**src/rtl/coupled_pkg.sv**
```systemverilog
// rtl/coupled_pkg.sv - shared types and weight helpers for the coupled oscillator cell
// Contents:
//   path_state_e  : delay path state (IDLE / PENDING)
//   weight_dec_t  : decoded weight {sign, magnitude, err}
//   decode_weight : offset-binary code -> signed coupling; out-of-range codes decode as zero
//   slow_amount   : number of slow-down units for one capture
package coupled_pkg;

    localparam int CODE_W = 8;
    localparam int MAG_W  = 8;

    typedef enum logic {
        PATH_IDLE    = 1'b0,
        PATH_PENDING = 1'b1
    } path_state_e;

    typedef struct packed {
        logic             sign;  // 1 = negative coupling
        logic [MAG_W-1:0] mag;
        logic             err;
    } weight_dec_t;

    function automatic weight_dec_t decode_weight(input logic [CODE_W-1:0] code,
                                                  input logic [MAG_W-1:0]  num_weight);
        weight_dec_t     dec;
        logic [CODE_W:0] max_code;
        max_code = {1'b0, num_weight} << 1;
        dec      = '0;
        if ({1'b0, code} > max_code) begin
            dec.err = 1'b1;
        end else if (code >= num_weight) begin
            dec.mag = code - num_weight;
        end else begin
            dec.sign = 1'b1;
            dec.mag  = num_weight - code;
        end
        return dec;
    endfunction

    // Positive coupling slows disagreeing rings, negative coupling slows agreeing ones.
    function automatic logic [MAG_W-1:0] slow_amount(input logic             sign,
                                                     input logic [MAG_W-1:0] mag,
                                                     input logic             mismatch);
        return (sign ^ mismatch) ? mag : '0;
    endfunction

endpackage

```
**src/rtl/coupled_delay_path.sv**
```systemverilog
// rtl/coupled_delay_path.sv - one ring path: edge capture, programmable delay, cancel
// Ports:
//   clk, rstn  : clock, asynchronous active-low reset
//   in_i       : ring input bit
//   mismatch_i : input disagrees with the opposite ring's registered output
//   sign_i     : coupling sign (1 = negative)
//   mag_i      : coupling magnitude
//   out_o      : registered ring output
//   busy_o     : path is PENDING
module coupled_delay_path
    import coupled_pkg::*;
#(
    parameter int DELAY_STEP = 2,
    parameter int CNT_W      = 3
) (
    input  logic             clk,
    input  logic             rstn,
    input  logic             in_i,
    input  logic             mismatch_i,
    input  logic             sign_i,
    input  logic [MAG_W-1:0] mag_i,
    output logic             out_o,
    output logic             busy_o
);

    path_state_e      state_q;
    logic             out_q;
    logic             target_q;
    logic [CNT_W-1:0] cnt_q;

    logic [MAG_W-1:0] slow;
    logic [CNT_W-1:0] load_val;

    assign slow = slow_amount(sign_i, mag_i, mismatch_i);
    // Capture edge itself counts as the first delay cycle, hence the -1.
    assign load_val = CNT_W'(int'(slow) * DELAY_STEP - 1);

    always_ff @(posedge clk or negedge rstn) begin
        if (!rstn) begin
            state_q  <= PATH_IDLE;
            out_q    <= 1'b0;
            target_q <= 1'b0;
            cnt_q    <= '0;
        end else begin
            case (state_q)
                PATH_IDLE: begin
                    if (in_i != out_q) begin
                        if (slow == '0) begin
                            out_q <= in_i;
                        end else begin
                            target_q <= in_i;
                            cnt_q    <= load_val;
                            state_q  <= PATH_PENDING;
                        end
                    end
                end
                PATH_PENDING: begin
                    // Input reverted before the delay expired: swallow the pulse.
                    if (in_i != target_q) begin
                        state_q <= PATH_IDLE;
                    end else if (cnt_q == '0) begin
                        out_q   <= target_q;
                        state_q <= PATH_IDLE;
                    end else begin
                        cnt_q <= cnt_q - 1'b1;
                    end
                end
            endcase
        end
    end

    assign out_o  = out_q;
    assign busy_o = (state_q == PATH_PENDING);

endmodule

```
**src/rtl/sync_coupled_cell.sv**
```systemverilog
// rtl/sync_coupled_cell.sv - coupled oscillator cell: weight register, handshake, two delay paths
// Ports:
//   clk, rstn                  : clock, asynchronous active-low reset
//   weight, weight_valid       : offset-binary weight code offer
//   weight_ready               : both paths idle, offer can be taken
//   weight_err                 : latched code is out of range (treated as zero coupling)
//   sin -> sout, din -> dout   : source and destination ring bits
//   s_busy, d_busy             : path PENDING flags
module sync_coupled_cell
    import coupled_pkg::*;
#(
    parameter int NUM_WEIGHT   = 2,
    parameter int WEIGHT_WIDTH = $clog2(2 * NUM_WEIGHT + 1),
    parameter int DELAY_STEP   = 2
) (
    input  logic                    clk,
    input  logic                    rstn,
    input  logic [WEIGHT_WIDTH-1:0] weight,
    input  logic                    weight_valid,
    output logic                    weight_ready,
    output logic                    weight_err,
    input  logic                    sin,
    input  logic                    din,
    output logic                    sout,
    output logic                    dout,
    output logic                    s_busy,
    output logic                    d_busy
);

    localparam int CNT_W = $clog2(NUM_WEIGHT * DELAY_STEP + 1);

    logic [WEIGHT_WIDTH-1:0] weight_q;
    logic                    weight_err_q;
    weight_dec_t             cur_dec;
    weight_dec_t             new_dec;
    logic                    unused_dec;

    assign cur_dec    = decode_weight(CODE_W'(weight_q), MAG_W'(NUM_WEIGHT));
    assign new_dec    = decode_weight(CODE_W'(weight), MAG_W'(NUM_WEIGHT));
    assign unused_dec = ^{cur_dec.err, new_dec.sign, new_dec.mag};

    // Only while no edge is in flight, so a pending delay is never retimed.
    assign weight_ready = !s_busy && !d_busy;

    always_ff @(posedge clk or negedge rstn) begin
        if (!rstn) begin
            weight_q     <= WEIGHT_WIDTH'(NUM_WEIGHT);
            weight_err_q <= 1'b0;
        end else if (weight_valid && weight_ready) begin
            weight_q     <= weight;
            weight_err_q <= new_dec.err;
        end
    end

    assign weight_err = weight_err_q;

    coupled_delay_path #(
        .DELAY_STEP (DELAY_STEP),
        .CNT_W      (CNT_W)
    ) u_s_path (
        .clk        (clk),
        .rstn       (rstn),
        .in_i       (sin),
        .mismatch_i (sin ^ dout),
        .sign_i     (cur_dec.sign),
        .mag_i      (cur_dec.mag),
        .out_o      (sout),
        .busy_o     (s_busy)
    );

    coupled_delay_path #(
        .DELAY_STEP (DELAY_STEP),
        .CNT_W      (CNT_W)
    ) u_d_path (
        .clk        (clk),
        .rstn       (rstn),
        .in_i       (din),
        .mismatch_i (din ^ sout),
        .sign_i     (cur_dec.sign),
        .mag_i      (cur_dec.mag),
        .out_o      (dout),
        .busy_o     (d_busy)
    );

endmodule

```
**config.mk**
```make
export PLATFORM = ihp-sg13g2
export DESIGN_NAME = sync_coupled_cell
export DESIGN_NICKNAME = d
export VERILOG_FILES = /design/src/rtl/coupled_pkg.sv /design/src/rtl/coupled_delay_path.sv /design/src/rtl/sync_coupled_cell.sv
export SDC_FILE = /design/constraint.sdc
export NUM_CORES = 1
export LEC_CHECK = 0
export ABC_AREA = 1
export ABC_CLOCK_PERIOD_IN_PS = 1400
export BUFFER_PORTS_ARGS = -buffer_cell sg13g2_buf_2
export CAP_MARGIN = 20
export CORE_MARGIN = 20
export CORE_UTILIZATION = 31
export CTS_CLUSTER_SIZE = 7
export DETAILED_ROUTE_END_ITERATION = 12
export GPL_TIMING_DRIVEN = 0
export MAX_ROUTING_LAYER = Metal4
export PLACE_DENSITY_LB_ADDON = 0.25
export SLEW_MARGIN = 10
export SYNTH_ARGS = -nofsm -noshare
export SYNTH_HDL_FRONTEND = slang
export SYNTH_SLANG_ARGS = --single-unit
```
**constraint.sdc**
```tcl
create_clock -name clk -period 1.4 [get_ports clk]
set_input_delay 0.28 -clock clk [delete_from_list [all_inputs] [get_ports clk]]
set_output_delay 0.28 -clock clk [all_outputs]
set_load 0.005 [all_outputs]
```
==> flow_metrics.env, run 1 <==
export IMPL_status="finished clean"
export IMPL_path_buf_inv=1
export IMPL_yosysMostFrequentCell="nand2_1"
export IMPL_pwr_share_clk_pct=13.2
export IMPL_hold_viol=0
export IMPL_relSlewSlack_pct=88.6
export IMPL_end_kind="flop"
export IMPL_vias=799
export IMPL_port_buffers=13
export IMPL_die_area_um2=12900
export IMPL_ys_ff_latch=16
export IMPL_drt_first_pass_iters=4
export IMPL_fillers=341
export IMPL_grt_usage_pct=4.94
export IMPL_seqPwrFrac_pct=52.2
export IMPL_hpwl_um=2230
export IMPL_p_leak_nw=196
export IMPL_synth_fp_nets=129
export IMPL_layout_nets=153
export IMPL_fin_crit_ps=1150
export IMPL_critical_path_top_delay_family="simple AND/OR/NAND/NOR gates"
export IMPL_taps=0
export IMPL_num_rows=18
export IMPL_synth_ff_type="dfrbpq_1"
export IMPL_ant_nets=0
export IMPL_fp_dieH_um=114
export IMPL_io_pins=14
export IMPL_clk_pin_slew_ps=40
export IMPL_drt_iter0_markers=24
export IMPL_crit_arrival_ps=1230
export IMPL_max_slew_worst_pin_slew_ps=287
export IMPL_synth_top_area_share_pct=46.7
export IMPL_sw_frac_of_total_pct=32.3
export IMPL_fmax_mhz=866
export IMPL_timing_final_crit_share_pct=82.5
export IMPL_synth_cells=121
export IMPL_cts_buffers=5
export IMPL_cts_setup_buffers=0
export IMPL_htreeDepth=2
export IMPL_critPathMaxFanout=8
export IMPL_grt_pass1_wl_um=4900
export IMPL_clockBufferDepth=2
export IMPL_worstPathCellList="buf_1 > nand2_1 > o21ai_1 > xnor2_1 > nand2_2 > nand2_1 > nand2_1"
export IMPL_yosysWarnings=1
export IMPL_start_util_pct=33.8
export IMPL_slowest_delay_ps=270
export IMPL_slew_viol_final=0
export IMPL_finalClockSkew_ps=3.70
export IMPL_grt_max_degree=9
export IMPL_switchingPower_w=0.000595
export IMPL_setup_viol=0
export IMPL_antenna_found_initial=0
export IMPL_cap_violations=0
export IMPL_gp_congestion=0.567
export IMPL_clock_latency_ps=190
export IMPL_yosys_area_top_type="dfrbpq_1"
export IMPL_cts_repair_resized=0
export IMPL_synth_common_cells="nand2_1 (31), dfrbpq_1 (16), o21ai_1 (16)"
export IMPL_finalSetupTns_ps=0
export IMPL_root_buffer="buf_4"
export IMPL_worstPathRequired_ps=1470
export IMPL_p_per_area_nw_per_um2=970
export IMPL_ctsHoldBuffers=0
export IMPL_cts_tree="built"
export IMPL_comb_power_share_pct=34.7
export IMPL_internal_power_w=0.00125
export IMPL_core_area_um2=4960
export IMPL_rsz0062_at_grt="false"
export IMPL_critPathKind="reg -> reg"
export IMPL_avgRoutedWirePerCell_um=20.0
export IMPL_drive_gt1_share_pct=19.6
export IMPL_viasPerCell=5.59
export IMPL_crit_top_cell="nand2_1"
export IMPL_syn2layout_area_growth_pct=13.1
export IMPL_ir_worst_vdd_uv=11800
export IMPL_synth_area_top_cells="dfrbpq_1 (47%), nand2_1 (13%), o21ai_1 (8.6%)"
export IMPL_grt_pass1_vias=885
export IMPL_cts_sinks=16
export IMPL_diodes=0
export IMPL_route_detailed_drc=0
export IMPL_avgSynthCellArea_um2=13.9
export IMPL_startpoint_type="flop"
export IMPL_min_path_type="in -> reg"
export IMPL_ys_types=19
export IMPL_grt_overflow=0
export IMPL_p_total_w=0.00184
export IMPL_ys_seq_area_share_pct=46.7
export IMPL_slowest_stage="xnor2_1"
export IMPL_drv_fanout=0
export IMPL_finalWirelength_um=2860
export IMPL_syn_area_um2=1680
export IMPL_die_x_um=114
==> cells by family after synthesis <==
logic type | count (synthesis) | share of synthesized area, %
xor gates and xnor gates | 6 | 5.19
buffers and inverters | 18 | 6.38
muxes | 1 | 1.08
DFF | 16 | 46.7
and+or+nand+nor | 59 | 28.6
AOI/OAI and AO/OA | 21 | 12.0
==> per-stage QoR <==
step	instance area [um2]	cells	worst slack (ps)	hold slack [ps]	util, %
6_report	1900	143	245	239	38.2
4_1_cts	1900	143	245	231	38.2
5_1_grt	1900	143	146	236	38.2
2_1_floorplan	1680	121	453	266	-
3_5_place_dp	1830	138	205	280	36.8
3_3_place_gp	1800	134	235	280	36.2
==> registers in the layout, indices dropped and copies added (netlist names) <==
name / flops
u_d_path.target_q: 1
u_s_path.target_q: 1
u_d_path.cnt_q: 3
u_d_path.busy_o: 1
u_d_path.out_o: 1
weight_q: 3
u_s_path.busy_o: 1
weight_err: 1
u_s_path.out_o: 1
u_s_path.cnt_q: 3
==> layer usage <==
metal	vias up	routed length (um)	GRT usage [%]
Metal3	0	1200	5.67
Metal5	-	0	-
Metal2	351	1660	8.89
Metal1	448	-	-
Metal4	0	0	0
==> power by group through the flow <==
stage                     combinational (W)  sequential [W]  clock [W]
after floorplan                    0.000459        0.000959          0
after global placement             0.000591        0.000981          0
after detailed placement           0.000636        0.000968          0
after CTS                          0.000642        0.000962   0.000251
after global routing               0.000730        0.000980   0.000270
final                              0.000639        0.000960   0.000242
==> cells in the final DEF (no fill, tap or decap), drive strengths merged, types with 4 or more instances in the layout <==
cell	synthesis	layout
nand2	35	35
dfrbpq	16	16
nand3	11	11
a21oi	5	5
inv	18	18
xnor2	4	4
o21ai	16	16
nor2	7	7
buf	0	22
==> worst paths after layout <==
check	start	slack (ps)	endpoint	cells after the start
max reg2reg	u_d_path.busy_o$_DFF_PN0_	250	u_d_path.cnt_q[1]$_DFFE_PN0P_	7
max in group asynchronous	rstn	570	weight_q[0]$_DFFE_PN0P_	3
min in group asynchronous	rstn	270	u_s_path.target_q$_DFFE_PN0P_	1
min	weight[1]	240	weight_q[1]$_DFFE_PN1P_	2
max	u_d_path.busy_o$_DFF_PN0_	250	u_d_path.cnt_q[1]$_DFFE_PN0P_	7
min reg2reg	u_s_path.cnt_q[2]$_DFFE_PN0P_	290	u_s_path.cnt_q[2]$_DFFE_PN0P_	2
==> layout make-up <==
class / instances / area [um2] / share of cell area (%)
clock buffers: 5 / 72.6 / 3.82
flip-flops and latches: 16 / 784 / 41.3
inverters: 18 / 107 / 5.64
repair buffers: 17 / 147 / 7.74
multi-input cells: 87 / 787 / 41.5
Note: power is estimated with default switching activity, not from simulation.
==> inputs of run 2 (changes only) <==
--- a/config.mk
+++ b/config.mk
@@ -6,7 +6,7 @@
 export NUM_CORES = 1
 export LEC_CHECK = 0
 export ABC_AREA = 1
-export ABC_CLOCK_PERIOD_IN_PS = 1400
+export ABC_CLOCK_PERIOD_IN_PS = 1000
 export BUFFER_PORTS_ARGS = -buffer_cell sg13g2_buf_2
 export CAP_MARGIN = 20
 export CORE_MARGIN = 20
==> constraint.sdc (replaced) <==
create_clock -name clk -period 1 [get_ports clk]
set_input_delay 0.2 -clock clk [delete_from_list [all_inputs] [get_ports clk]]
set_output_delay 0.2 -clock clk [all_outputs]
set_load 0.005 [all_outputs]
==> flow_metrics.env, run 2 (synthesis gave the netlist of run 1 again) <==
export IMPL_cts_sinks=16
export IMPL_setup_viol=0
export IMPL_grt_pass1_vias=910
export IMPL_cts_tree="built"
export IMPL_place_ws_ps=-129
export IMPL_vias=863
export IMPL_ctsHoldBuffers=0
export IMPL_avgRoutedWirePerCell_um=20.2
export IMPL_hold_viol=0
export IMPL_fmax_mhz=1030
export IMPL_drt_iter0_markers=31
export IMPL_worstPathRequired_ps=1070
export IMPL_diodes=0
export IMPL_antenna_found_initial=0
export IMPL_layout_commonest_cell="nand2_1"
export IMPL_clock_latency_ps=190
export IMPL_hpwl_um=2230
export IMPL_grt_usage_pct=5.13
export IMPL_finalClockSkew_ps=2.90
export IMPL_root_buffer="buf_4"
export IMPL_grt_overflow=0
export IMPL_slew_viol_final=0
export IMPL_num_rows=18
export IMPL_ir_worst_vdd_uv=16500
export IMPL_gp_congestion=0.567
export IMPL_multiInputGateArea_um2=820
export IMPL_fin_crit_ps=967
export IMPL_clk_pin_slew_ps=40
export IMPL_timing_final_crit_share_pct=96.7
export IMPL_p_per_area_nw_per_um2=1370
export IMPL_reg_top3="u_d_path.cnt_q (3), u_s_path.cnt_q (3), weight_q (3)"
export IMPL_io_pins=14
export IMPL_critPathMaxFanout=4
export IMPL_cap_violations=0
export IMPL_max_slew_worst_pin_slew_ps=235
export IMPL_clockBufferDepth=2
export IMPL_slowest_stage="dfrbpq_2"
export IMPL_rsz0062_at_grt="true"
export IMPL_startpoint_type="flop"
export IMPL_slowest_delay_ps=200
export IMPL_dr_wl_metal4_um=72
export IMPL_drt_first_pass_iters=4
export IMPL_relSlewSlack_pct=90.6
export IMPL_syn2layout_area_growth_pct=23.0
export IMPL_crit_top_cell="o21ai_1"
export IMPL_taps=0
export IMPL_core_area_um2=4960
export IMPL_cts_buffers=5
export IMPL_port_buffers=13
export IMPL_seqCellArea_um2=793
export IMPL_fp_dieH_um=114
export IMPL_drv_fanout=0
export IMPL_final_cell_mix="nand2_1 (22), o21ai_1 (16), buf_2 (16), inv_1 (15), nand2_2 (13)"
export IMPL_fin_area_um2=2060
export IMPL_fin_ws_ps=32.9
export IMPL_start_util_pct=33.8
export IMPL_viasPerCell=5.64
export IMPL_drive_gt1_share_pct=32.0
export IMPL_die_area_um2=12900
export IMPL_fillers=332
export IMPL_crit_arrival_ps=1040
export IMPL_grt_pass1_wl_um=5090
export IMPL_place_area_um2=1830
export IMPL_wl_metal2_um=1770
export IMPL_die_x_um=114
export IMPL_finalWirelength_um=3090
export IMPL_status="finished clean"
export IMPL_metal3_length_um=1250
export IMPL_worstPathCellList="inv_4 > nor2_2 > inv_2 > a21oi_2 > nand3_1 > buf_4 > o21ai_1 > o21ai_1"
export IMPL_htreeDepth=2
export IMPL_layout_nets=163
export IMPL_route_detailed_drc=0
export IMPL_end_kind="flop"
export IMPL_min_path_type="in -> reg"
export IMPL_ant_nets=0
export IMPL_grt_max_degree=9
export IMPL_p_leak_nw=189
export IMPL_critPathKind="reg -> reg"
[run 2: critical path, delay by kind of cell (launching register included)]
kind | cells | cell delay (ps)
and+or+nand+nor | 2 | 230
AOI/OAI and AO/OA | 3 | 220
DFF | 1 | 200
buffers and inverters | 3 | 210
[run 2: per-layer routing]
metal   GRT usage, %  vias up  share of wire [%]
Metal5             -        -                  0
Metal4             0        0                2.3
Metal3          5.82       19                 40
Metal2          9.35      375                 57
Metal1             -      469                  -
[run 2: stage by stage]
stage,hold slack (ps),power [W],std cells,util (%),TNS (ps)
floorplan,266,0.00199,121,-,0
global placement,280,0.00220,134,36.2,-466
detailed placement,280,0.00225,138,36.8,-1030
CTS,151,0.00270,148,39.5,0
global route,155,0.00303,153,41.6,-466
finish,159,0.00283,153,41.6,0
[run 2: area by class of cell]
class	count	area share, %
Clock buffer	5	3.51
Multi-Input combinational cell	87	39.7
Sequential cell	16	38.4
Timing Repair Buffer	27	13.2
Inverter	18	5.18
[run 2: worst paths after layout]
kind,start,endpoint,depth (start not counted),slack [ps]
worst max-delay path,weight_q[1]$_DFFE_PN1P_,u_d_path.target_q$_DFFE_PN0P_,8,30
min in group asynchronous,rstn,u_s_path.target_q$_DFFE_PN0P_,1,190
worst min register to register,u_s_path.cnt_q[2]$_DFFE_PN0P_,u_s_path.cnt_q[2]$_DFFE_PN0P_,2,290
worst max register to register,weight_q[1]$_DFFE_PN1P_,u_d_path.target_q$_DFFE_PN0P_,8,30
worst min-delay path,weight[1],weight_q[1]$_DFFE_PN1P_,2,160
max in group asynchronous,rstn,weight_q[0]$_DFFE_PN0P_,3,250
[run 2: power breakdown]
group          internal, W  switching [W]  total [W]
Clock             0.000183       0.000156   0.000339
Combinational     0.000503       0.000614    0.00112
Sequential         0.00123       0.000147    0.00137
Total              0.00191       0.000917    0.00283
[run 2: timing repair]
action                                  in CTS  in global routing
gates resized for setup                      3                 18
setup buffers                                5                  5
endpoints found under the setup margin      12                 12
pin swaps                                    3                  6
==> inputs of run 3 (changes only) <==
--- a/config.mk
+++ b/config.mk
@@ -14,7 +14,6 @@
 export CTS_CLUSTER_SIZE = 7
 export DETAILED_ROUTE_END_ITERATION = 12
 export GPL_TIMING_DRIVEN = 0
-export MAX_ROUTING_LAYER = Metal4
 export PLACE_DENSITY_LB_ADDON = 0.25
 export SLEW_MARGIN = 10
 export SYNTH_ARGS = -nofsm -noshare
==> flow_metrics.env, run 3 (synthesis gave the netlist of run 1 again) <==
export IMPL_final_util_pct=41.6
export IMPL_worstPathCellList="inv_4 > nor2_2 > inv_2 > a21oi_2 > nand3_1 > buf_4 > o21ai_1 > o21ai_1"
export IMPL_slew_viol_final=0
export IMPL_root_buffer="buf_4"
export IMPL_taps=0
export IMPL_ant_nets=0
export IMPL_slowest_delay_ps=200
export IMPL_vias=866
export IMPL_gp_congestion=0.464
export IMPL_clock_latency_ps=190
export IMPL_io_pins=14
export IMPL_p_per_area_nw_per_um2=1370
export IMPL_die_x_um=114
export IMPL_grt_pass1_vias=902
export IMPL_final_cell_mix="nand2_1 (22), o21ai_1 (16), buf_2 (16), inv_1 (15), nand2_2 (13)"
export IMPL_drive_gt1_share_pct=32.0
export IMPL_cts_sinks=16
export IMPL_critPathKind="reg -> reg"
export IMPL_fin_crit_ps=967
export IMPL_diodes=0
export IMPL_rsz0062_at_grt="true"
export IMPL_cts_tree="built"
export IMPL_path_buf_inv=3
export IMPL_critPathMaxFanout=4
export IMPL_whs_ps=157
export IMPL_clockBufferDepth=2
export IMPL_ctsHoldBuffers=0
export IMPL_syn2layout_area_growth_pct=23.0
export IMPL_hpwl_um=2230
export IMPL_grt_max_degree=9
export IMPL_min_path_type="in -> reg"
export IMPL_pwr_share_clk_pct=12.0
export IMPL_avgRoutedWirePerCell_um=20.2
export IMPL_start_util_pct=33.8
export IMPL_sw_frac_of_total_pct=32.5
export IMPL_crit_top_cell="o21ai_1"
export IMPL_grt_usage_pct=3.68
export IMPL_hold_viol=0
export IMPL_slowest_stage="dfrbpq_2"
export IMPL_route_detailed_drc=0
export IMPL_grt_pass1_wl_um=5090
export IMPL_drt_first_pass_iters=4
export IMPL_finalClockSkew_ps=3.22
export IMPL_layout_commonest_cell="nand2_1"
export IMPL_cts_buffers=5
export IMPL_fp_dieH_um=114
export IMPL_drv_fanout=0
export IMPL_critical_path_top_delay_family="simple AND/OR/NAND/NOR gates"
export IMPL_reg_top3="u_d_path.cnt_q (3), u_s_path.cnt_q (3), weight_q (3)"
export IMPL_seqPwrFrac_pct=48.5
export IMPL_end_kind="flop"
export IMPL_antenna_found_initial=0
export IMPL_finalWirelength_um=3100
export IMPL_internal_power_w=0.00191
export IMPL_p_leak_nw=189
export IMPL_viasPerCell=5.66
export IMPL_relSlewSlack_pct=90.6
export IMPL_fmax_mhz=1030
export IMPL_worstPathRequired_ps=1070
export IMPL_switchingPower_w=0.000920
export IMPL_clk_pin_slew_ps=40
export IMPL_htreeDepth=2
export IMPL_drt_iter0_markers=33
export IMPL_cap_violations=0
export IMPL_comb_power_share_pct=39.5
export IMPL_layout_nets=163
export IMPL_status="finished clean"
export IMPL_die_area_um2=12900
export IMPL_core_area_um2=4960
export IMPL_ir_worst_vdd_uv=16500
export IMPL_num_rows=18
export IMPL_startpoint_type="flop"
export IMPL_timing_final_crit_share_pct=96.7
export IMPL_crit_arrival_ps=1040
export IMPL_port_buffers=13
export IMPL_setup_viol=0
export IMPL_grt_overflow=0
export IMPL_fillers=332
export IMPL_max_slew_worst_pin_slew_ps=235
==> run 3: worst register-to-register path: stages (launching register included) <==
cell,delay [ps]
dfrbpq_2,200
inv_4,30
nor2_2,100
inv_2,60
a21oi_2,70
nand3_1,130
buf_4,120
o21ai_1,90
o21ai_1,60
==> run 3: layer usage <==
layer	routed length (um)	track usage, %
Metal5	0	0
Metal2	1770	9.81
Metal4	59	0
Metal3	1270	5.47
==> run 3: through the flow <==
stage / cell area [um2] / instances / setup slack [ps] / total power, W / setup TNS, ps
floorplan: 1680 / 121 / 68.7 / 0.00199 / 0
global placement: 1800 / 134 / -84.9 / 0.00220 / -466
detailed placement: 1830 / 138 / -129 / 0.00225 / -1030
CTS: 1960 / 148 / 0.622 / 0.00270 / 0
global route: 2060 / 153 / -64.6 / 0.00303 / -478
finish: 2060 / 153 / 33.3 / 0.00283 / 0
==> run 3: final timing paths <==
check                                              startpoint                            end  slack (ps)  cells past startpoint
worst min register to register  u_s_path.cnt_q[2]$_DFFE_PN0P_  u_s_path.cnt_q[2]$_DFFE_PN0P_         290                      2
max in group asynchronous                                rstn        weight_q[0]$_DFFE_PN0P_         250                      3
worst max-delay path                  weight_q[1]$_DFFE_PN1P_  u_d_path.target_q$_DFFE_PN0P_          30                      8
min in group asynchronous                                rstn  u_s_path.target_q$_DFFE_PN0P_         190                      1
worst min-delay path                                weight[1]        weight_q[1]$_DFFE_PN1P_         160                      2
worst max register to register        weight_q[1]$_DFFE_PN1P_  u_d_path.target_q$_DFFE_PN0P_          30                      8
==> run 3: power groups by stage <==
stage	sequential, W	clock [W]	combinational (W)
finish	0.00137	0.000340	0.00112
global route	0.00140	0.000377	0.00126
CTS	0.00135	0.000351	0.000999
detailed placement	0.00136	0	0.000891
global placement	0.00137	0	0.000827
floorplan	0.00134	0	0.000643
==> run 3: layout make-up <==
type | count | area, um2 | share of cell area (%)
multi-input cells | 87 | 820 | 39.7
clock buffers | 5 | 72.6 | 3.51
inverters | 18 | 107 | 5.18
flip-flops and latches | 16 | 793 | 38.4
repair buffers | 27 | 272 | 13.2
==> run 3: what timing repair did <==
action,in CTS,in global routing
endpoints found under the setup margin,12,12
resized for setup,3,18
pin swaps,3,6
setup buffers,5,5
